[config.mk]
export PLATFORM = asap7
export DESIGN_NAME = sim_read_arbiter
export DESIGN_NICKNAME = d
export VERILOG_FILES = /design/src/rtl/sim_read_arbiter_pkg.sv /design/src/rtl/sim_read_arbiter.sv
export SDC_FILE = /design/constraint.sdc
export NUM_CORES = 1
export LEC_CHECK = 0
export BUFFER_PORTS_ARGS = -buffer_cell BUFx4_ASAP7_75t_R
export CAP_MARGIN = 5
export CELL_PAD_IN_SITES_DETAIL_PLACEMENT = 0
export CELL_PAD_IN_SITES_GLOBAL_PLACEMENT = 2
export CORE_MARGIN = 1.2
export CORE_UTILIZATION = 15
export CORNER = BC
export DETAILED_ROUTE_END_ITERATION = 10
export HOLD_SLACK_MARGIN = 12.0
export PLACE_DENSITY = 0.8
export SYNTH_ARGS = -nofsm -noshare
export SYNTH_HDL_FRONTEND = slang
export SYNTH_SLANG_ARGS = --single-unit
[constraint.sdc]
# times in ps, capacitances in fF
create_clock -name clk -period 170 [get_ports clk]
set_input_delay 8.5 -clock clk [delete_from_list [all_inputs] [get_ports clk]]
set_output_delay 8.5 -clock clk [all_outputs]
set_load 1 [all_outputs]
[src/rtl/sim_read_arbiter_pkg.sv]
// Shared definitions for the simulation read-channel arbiter.
package sim_read_arbiter_pkg;

    localparam int unsigned BUS_WIDTH = 32;

    typedef enum logic [1:0] {
        ARB_IDLE = 2'd0,
        ARB_ADDR = 2'd1,
        ARB_DATA = 2'd2
    } arb_state_t;

endpackage

[src/rtl/sim_read_arbiter.sv]
// Round-robin arbiter sharing one memory read channel between the ir and dr masters,
// with a single outstanding read and data returned only to the issuing requester.
module sim_read_arbiter
    import sim_read_arbiter_pkg::*;
#(
    parameter int unsigned BUS_W = BUS_WIDTH
) (
    input  logic             clk,
    input  logic             rst,
    input  logic             ir_addr_valid,
    input  logic [BUS_W-1:0] ir_addr,
    output logic             ir_addr_ready,
    output logic             ir_data_valid,
    output logic [BUS_W-1:0] ir_data,
    input  logic             ir_data_ready,
    input  logic             dr_addr_valid,
    input  logic [BUS_W-1:0] dr_addr,
    output logic             dr_addr_ready,
    output logic             dr_data_valid,
    output logic [BUS_W-1:0] dr_data,
    input  logic             dr_data_ready,
    output logic             r_addr_valid,
    output logic [BUS_W-1:0] r_addr,
    input  logic             r_addr_ready,
    input  logic             r_data_valid,
    input  logic [BUS_W-1:0] r_data,
    output logic             r_data_ready,
    output logic             busy
);

    arb_state_t state, state_next;
    logic       owner, owner_next;
    logic       last, last_next;
    logic       winner;
    logic       sel;
    logic       req_valid;
    logic       owner_data_ready;

    always_ff @(posedge clk) begin
        if (rst) begin
            state <= ARB_IDLE;
            owner <= 1'b0;
            last  <= 1'b1;
        end else begin
            state <= state_next;
            owner <= owner_next;
            last  <= last_next;
        end
    end

    // Contended requests go to whichever master did not complete last.
    always_comb begin
        winner = 1'b0;
        if (ir_addr_valid && dr_addr_valid) begin
            winner = ~last;
        end else if (dr_addr_valid) begin
            winner = 1'b1;
        end
    end

    assign sel              = (state == ARB_IDLE) ? winner : owner;
    assign req_valid        = sel ? dr_addr_valid : ir_addr_valid;
    assign r_addr           = sel ? dr_addr : ir_addr;
    assign owner_data_ready = owner ? dr_data_ready : ir_data_ready;
    assign busy             = (state != ARB_IDLE);

    always_comb begin
        ir_addr_ready = 1'b0;
        dr_addr_ready = 1'b0;
        ir_data_valid = 1'b0;
        dr_data_valid = 1'b0;
        ir_data       = '0;
        dr_data       = '0;
        r_addr_valid  = 1'b0;
        r_data_ready  = 1'b0;
        state_next    = state;
        owner_next    = owner;
        last_next     = last;
        case (state)
            ARB_IDLE: begin
                // Leftover data (e.g. after a reset mid-read) is drained before any new address.
                if (r_data_valid) begin
                    r_data_ready = 1'b1;
                end else if (req_valid) begin
                    r_addr_valid  = 1'b1;
                    ir_addr_ready = ~winner & r_addr_ready;
                    dr_addr_ready = winner & r_addr_ready;
                    owner_next    = winner;
                    state_next    = r_addr_ready ? ARB_DATA : ARB_ADDR;
                end
            end
            ARB_ADDR: begin
                if (!req_valid) begin
                    state_next = ARB_IDLE;
                end else begin
                    r_addr_valid  = 1'b1;
                    ir_addr_ready = ~owner & r_addr_ready;
                    dr_addr_ready = owner & r_addr_ready;
                    if (r_addr_ready) begin
                        state_next = ARB_DATA;
                    end
                end
            end
            ARB_DATA: begin
                r_data_ready = owner_data_ready;
                if (owner) begin
                    dr_data_valid = r_data_valid;
                    dr_data       = r_data;
                end else begin
                    ir_data_valid = r_data_valid;
                    ir_data       = r_data;
                end
                if (r_data_valid && owner_data_ready) begin
                    last_next  = owner;
                    state_next = ARB_IDLE;
                end
            end
            default: begin
                state_next = ARB_IDLE;
            end
        endcase
    end

endmodule
==> flow_summary.ini, run 1 <==
[power]
clkPwrFrac_pct = 9.2
swShare_pct = 30.1
ir_drop_mv = 2.14
p_seq_share_pct = 6.5
p_int_mw = 0.434
p_comb_share_pct = 84.3
p_per_area_nw_per_um2 = 11700
power.switching_mw = 0.187
p_leak_nw = 45.5

[clocking]
clock_path_buffers = 2
cts_root_buf = BUFx4
cts_tree = built
clk_latency_ps = 33
numCtsBuffers = 3
h-tree-depth = 1
clk_pin_slew_ps = 8
clkSinkCount = 4

[run]
maxCapViolCount = 0

[route]
detail-route-antenna-nets = 0
viasPerCell = 5.78
drc = 0
wirelength_um = 1160
first_iter_violations = 22
first_pass_iters = 3
routed-wl-m3_um = 442
vias = 2990
m2_length_um = 401
wl_m4_um = 264
top_layer = M5
wire_per_inst_um = 2.25

[setup_path]
cp_max_fo = 8
slowest_stage = OA211x2
required_ps = 162
r2r_setup_slack_ps = 5
cpMostUsedCell = BUFx6f
r2r-end = last$_SDFFE_PP1P_
cp-start-kind = flop
end_kind = output port
crit_chain = AND2x4, OA211x2, BUFx6f, OA21x2, AO21x2, BUFx6f
r2r_cells = 8
cpPeakStageDelay_ps = 39
criticalPathCategory = flop to output port
r2r-start = state[1]$_SDFFE_PP0P_
cp.arrival_ps = 206

[logic_synthesis]
yosys_register_bits = 4
yosys.area.top_type = OA21x2
syn_area_um2 = 19.6
ys_warn_count = 1
syn_avg_cell_area_um2 = 0.0992
synth_top_cell_area_share_pct = 20.3
netlist_top_cells_area = OA21x2, AND2x2, AO21x2
synthCells = 198
synthesis.nets = 302
ys_seq_area_share_pct = 5.94
yosysUniqueCellTypes = 22

[sta]
report.final.slew_viol_count = 0
finalClockSkew_ps = 0.592
worst_slack_ps = -44.1
setup_viol = 101
rsz0062_at_grt = true
fin_crit_sh_pct = 126
hold_viol = 0
min_period_ps = 214
max_slew.worst_pin.slew_ps = 43.7
relSlewSlack_pct = 86.3
fmax_mhz = 4670

[grt]
grt_pass1_wl_um = 1760
grt_pass1_vias = 3114
grt_util_all_layers_pct = 7.17
overflow = 0
grt_max_degree = 19

[cells_and_area]
drive_above_1_share_pct = 86.2
fin_area_um2 = 52.9
fin_nets = 541
final_util_pct = 42.0
n_antenna_cell = 0
syn2layout_area_growth_pct = 170

[floorplan]
row_count = 41
die_w_um = 13.8
initial_core_util_pct = 15.6
io_pins = 207
die_y_um = 13.8
die_area_um2 = 192
core-area_um2 = 126

[min_path]
min_from = r_addr_ready
whs_endpoint = state[0]$_SDFFE_PP0P_
hold_path.class = primary input to flop
min_path_cells = 4

[status]
status = finished with violations
violations = negative setup slack

[placed_design]
port_buffers = 206
dpl_cell_area_um2 = 43.3
gp_congestion = 0.545
dp_hpwl_um = 900
[repair_timing]
item                       CTS  global route
hold buffers                 6             0
resized for setup          228            20
hold endpoints to repair     4             0
setup endpoints to repair  102           103
setup buffers               13             4
gates cloned                10             1
pin swaps                   80             9
[flip-flops by register name, indices dropped and copies added, names as in the netlist]
signal,flops
state,2
last,1
owner,1
[critical path, delay by kind of cell (launching register included)]
family | cells | cell delay [ps]
AO/OA/AOI/OAI | 3 | 75
AND/OR/NAND/NOR | 1 | 18
flip-flops | 1 | 39
buffers and inverters | 2 | 34
[cell usage in the layout (no fill, tap or decap), types with 2 or more instances in the layout]
cell type / instances
BUFx4f: 38
BUFx6f: 82
AO31x2: 2
DFFHQNx1: 4
NOR2x2: 2
AO21x1: 4
NOR2x1: 3
AOI211x1: 2
OR3x1: 3
BUFx4: 111
NAND2x1: 2
INVx1: 7
INVx3: 2
AND3x4: 2
AND2x2: 2
BUFx3: 18
BUFx2: 6
AND3x1: 32
OA21x2: 39
AND2x4: 36
AO21x2: 31
BUFx12f: 3
[synthesized netlist by cell type]
cell	count
AOI22x1	1
AND4x1	1
AND5x1	1
BUFx6f	5
BUFx2	13
AO21x2	30
INVx1	8
OR3x1	3
OA211x2	1
AOI211x1	2
BUFx3	3
OA21x2	39
AND2x4	2
AO31x2	2
NOR2x1	4
INVx2	1
AND3x1	34
AO21x1	5
DFFHQNx1	4
AND2x2	36
NOR2x2	1
NAND2x1	2
[layout make-up]
type                       instances  area (µm²)
timing repair buffer             255        30.2
fill                             563        73.2
inverter                           9       0.452
clock buffer                       3       0.306
multi-input combinational        164        18.4
sequential                         4        1.17
tap                               82        2.39
[cells by family (layout without fill, tap and decap cells)]
logic type      count (synthesis)  count (layout)  synth area share [%]
flops                           4               4                  5.94
buf+inv                        30             267                  12.0
simple gates                   84              84                  38.5
compound gates                 80              80                  43.6
[power by group through the flow]
stage          clock network, mW  logic (mW)  registers, mW
2_1_floorplan                  0       0.174         0.0421
5_1_grt                   0.0602       0.541         0.0405
4_1_cts                   0.0576       0.518         0.0404
3_5_place_dp                   0       0.393         0.0412
6_report                  0.0572       0.523         0.0404
3_3_place_gp                   0       0.393         0.0412
[how the worst max path moves through the flow]
| stage | start | end | slack, ps |
|---|---|---|---|
| after floorplan | owner$_SDFFE_PP0P_ | r_addr[10] | 3 |
| after global placement | state[1]$_SDFFE_PP0P_ | r_addr[26] | -14 |
| after detailed placement | state[1]$_SDFFE_PP0P_ | r_addr[27] | -17 |
| after CTS | state[1]$_SDFFE_PP0P_ | r_addr[13] | -43 |
| after global routing | state[0]$_SDFFE_PP0P_ | r_addr[30] | -49 |
| final | state[0]$_SDFFE_PP0P_ | r_addr[27] | -44 |
[per-stage QoR]
step / setup TNS (ps) / hold slack [ps] / instances / power, mW / worst slack, ps
after CTS: -2174 / 12.5 / 516 / 0.616 / -43.2
final: -2159 / 12.7 / 517 / 0.621 / -44.1
after floorplan: 0 / 3.76 / 198 / 0.216 / 3.37
after detailed placement: -437 / 23.6 / 485 / 0.434 / -17.1
after global placement: -360 / 23.3 / 485 / 0.434 / -14.4
after global routing: -2694 / 14.0 / 517 / 0.642 / -49.3
[metal layers]
layer  vias up  track usage (%)
M1        1166                -
M5           0             2.25
M6           0                0
M3         307             12.1
M7           -                0
M4          49             7.74
M2        1468             13.6
No activity file was read; power rests on OpenSTA's default activity.
==> run 2: changes to the inputs <==
--- a/config.mk
+++ b/config.mk
@@ -10,11 +10,11 @@
 export CELL_PAD_IN_SITES_DETAIL_PLACEMENT = 0
 export CELL_PAD_IN_SITES_GLOBAL_PLACEMENT = 2
 export CORE_MARGIN = 1.2
-export CORE_UTILIZATION = 15
+export CORE_UTILIZATION = 16
 export CORNER = BC
 export DETAILED_ROUTE_END_ITERATION = 10
 export HOLD_SLACK_MARGIN = 12.0
-export PLACE_DENSITY = 0.8
+export PLACE_DENSITY = 0.85
 export SYNTH_ARGS = -nofsm -noshare
 export SYNTH_HDL_FRONTEND = slang
 export SYNTH_SLANG_ARGS = --single-unit
==> constraint.sdc (replaced) <==
# times in ps, capacitances in fF
create_clock -name clk -period 261 [get_ports clk]
set_input_delay 13.05 -clock clk [delete_from_list [all_inputs] [get_ports clk]]
set_output_delay 13.05 -clock clk [all_outputs]
set_load 1 [all_outputs]
==> run 2 against run 1 <==
Against the previous run:
- the flow now finishes without violations
- first-iteration DRC count grew 18%
- sequential share of layout area grew 0.57 points
- flip-flop and latch count is the same
- sequential power shrank 31%
- cell count shrank 7.4%
- global-route usage shrank 1.3 points
- via count shrank 7.6%
- worst hold slack gained 5.2 ps
- setup slack gained 61 ps
- clock power shrank 35%
- combinational power shrank 54%
- critical path type unchanged
- largest cell class unchanged
==> flow_summary.ini, run 2 (synthesis gave the netlist of run 1 again) <==
[cells_and_area]
mostFrequentLayoutCells = BUFx4, OA21x2, AND2x2
syn2layout_area_growth_pct = 117
multiInputGateArea_um2 = 16.3
final-seq-area_um2 = 1.18
final_common_cell = BUFx4
regMostFlops = state
largest_reg_flops = 2
n_antenna_cell = 0
top_regs = state: 2 flops, last: 1 flops, owner: 1 flops
fin_nets = 505
filler_cell_count = 548
instances_no_fill = 479
drive_above_1_share_pct = 84.0

[clocking]
clk_latency_ps = 33
cts_tree = built
clkSinkCount = 4
numCtsBuffers = 3
clk_pin_slew_ps = 8
cts_root_buf = BUFx4
clock_path_buffers = 2
h-tree-depth = 1

[run]
maxCapViolCount = 0

[sta]
rsz0062_at_grt = false
min_period_ps = 244
worst_slack_ps = 17.2
finalClockSkew_ps = 0.464
hold_viol = 0
fin_crit_sh_pct = 93.4
setup_viol = 0
setup_tns_ps = 0
max_slew.worst_pin.slew_ps = 98.0
report.final.slew_viol_count = 0
fmax_mhz = 4100
relSlewSlack_pct = 69.4

[placed_design]
port_buffers = 206
gp_congestion = 0.555
pre_cts_ws_ps = 32.4
dp_hpwl_um = 809
dp_cells = 466

[grt]
grt_pass1_wl_um = 1390
grt_util_all_layers_pct = 5.88
grt_pass1_vias = 2726
grt_max_degree = 37
overflow = 0

[min_path]
min_path_cells = 4
hold_path.class = primary input to flop

[floorplan]
row_count = 40
io_pins = 207
die_area_um2 = 182
core-area_um2 = 119
die_y_um = 13.5
initial_core_util_pct = 16.5
die_w_um = 13.5

[power]
p_per_area_nw_per_um2 = 7200
ir_drop_mv = 2.54
p_leak_nw = 31.6

[setup_path]
r2r_cells = 4
cp.arrival_ps = 231
cp-start-kind = flop
cp_max_fo = 22
criticalPathCategory = flop to output port
required_ps = 248
end_kind = output port

[route]
detail-route-antenna-nets = 0
first_iter_violations = 26
first_pass_iters = 3
wirelength_um = 953
vias = 2762
wire_per_inst_um = 1.99
drc = 0
viasPerCell = 5.77

[status]
status = finished clean
run 2: final cells by class:
type | instances | area share (%)
well taps | 80 | 5.48
clock buffers | 3 | 0.719
multi-input cells | 165 | 38.2
flip-flops and latches | 4 | 2.77
inverters | 9 | 0.959
repair buffers | 218 | 51.9
run 2: through the flow:
stage / util [%] / power (mW) / hold WS (ps) / cell area, µm²
2_1_floorplan: - / 0.141 / 8.31 / 19.6
3_3_place_gp: 34.8 / 0.266 / 28.1 / 41.4
3_5_place_dp: 34.8 / 0.266 / 28.0 / 41.4
4_1_cts: 35.4 / 0.305 / 16.9 / 42.2
5_1_grt: 35.8 / 0.318 / 18.6 / 42.6
6_report: 35.8 / 0.307 / 17.9 / 42.6
run 2: final timing paths:
check	start	to	slack, ps
worst max-delay path	state[0]$_SDFFE_PP0P_	r_addr[18]	17
worst min-delay path	dr_addr_valid	owner$_SDFFE_PP0P_	18
worst max register to register	state[1]$_SDFFE_PP0P_	last$_SDFFE_PP1P_	84
worst min register to register	last$_SDFFE_PP1P_	last$_SDFFE_PP1P_	59
run 2: layer usage:
layer	GRT usage (%)	routed length [µm]	vias up	share of wire, %
M2	11.5	329	1308	35
M5	2.25	56	2	5.9
M3	9.13	334	289	35
M7	0	0	-	0
M6	0	0	0	0
M4	6.67	233	68	24
M1	-	-	1095	-
run 2: critical path, cell delays in order (launching register included):
cell and delay (ps):
DFFHQNx2 52, AND2x4 20, OA211x2 35, BUFx4f 26, OA21x2 23, AO21x2 17
BUFx4 18
run 2: where the power goes:
group          internal (mW)  switching [mW]
registers             0.0255         0.00243
logic                  0.161          0.0806
clock network         0.0272         0.00969
total                  0.214          0.0927
run 2: what timing repair did:
action / 4_1_cts / 5_1_grt
gates cloned: 1 / 0
hold buffers: 5 / 0
setup endpoints to repair: 15 / 32
hold endpoints to repair: 4 / 0
resized for setup: 1 / 2
pin swaps: 1 / 1
setup buffers: 0 / 4
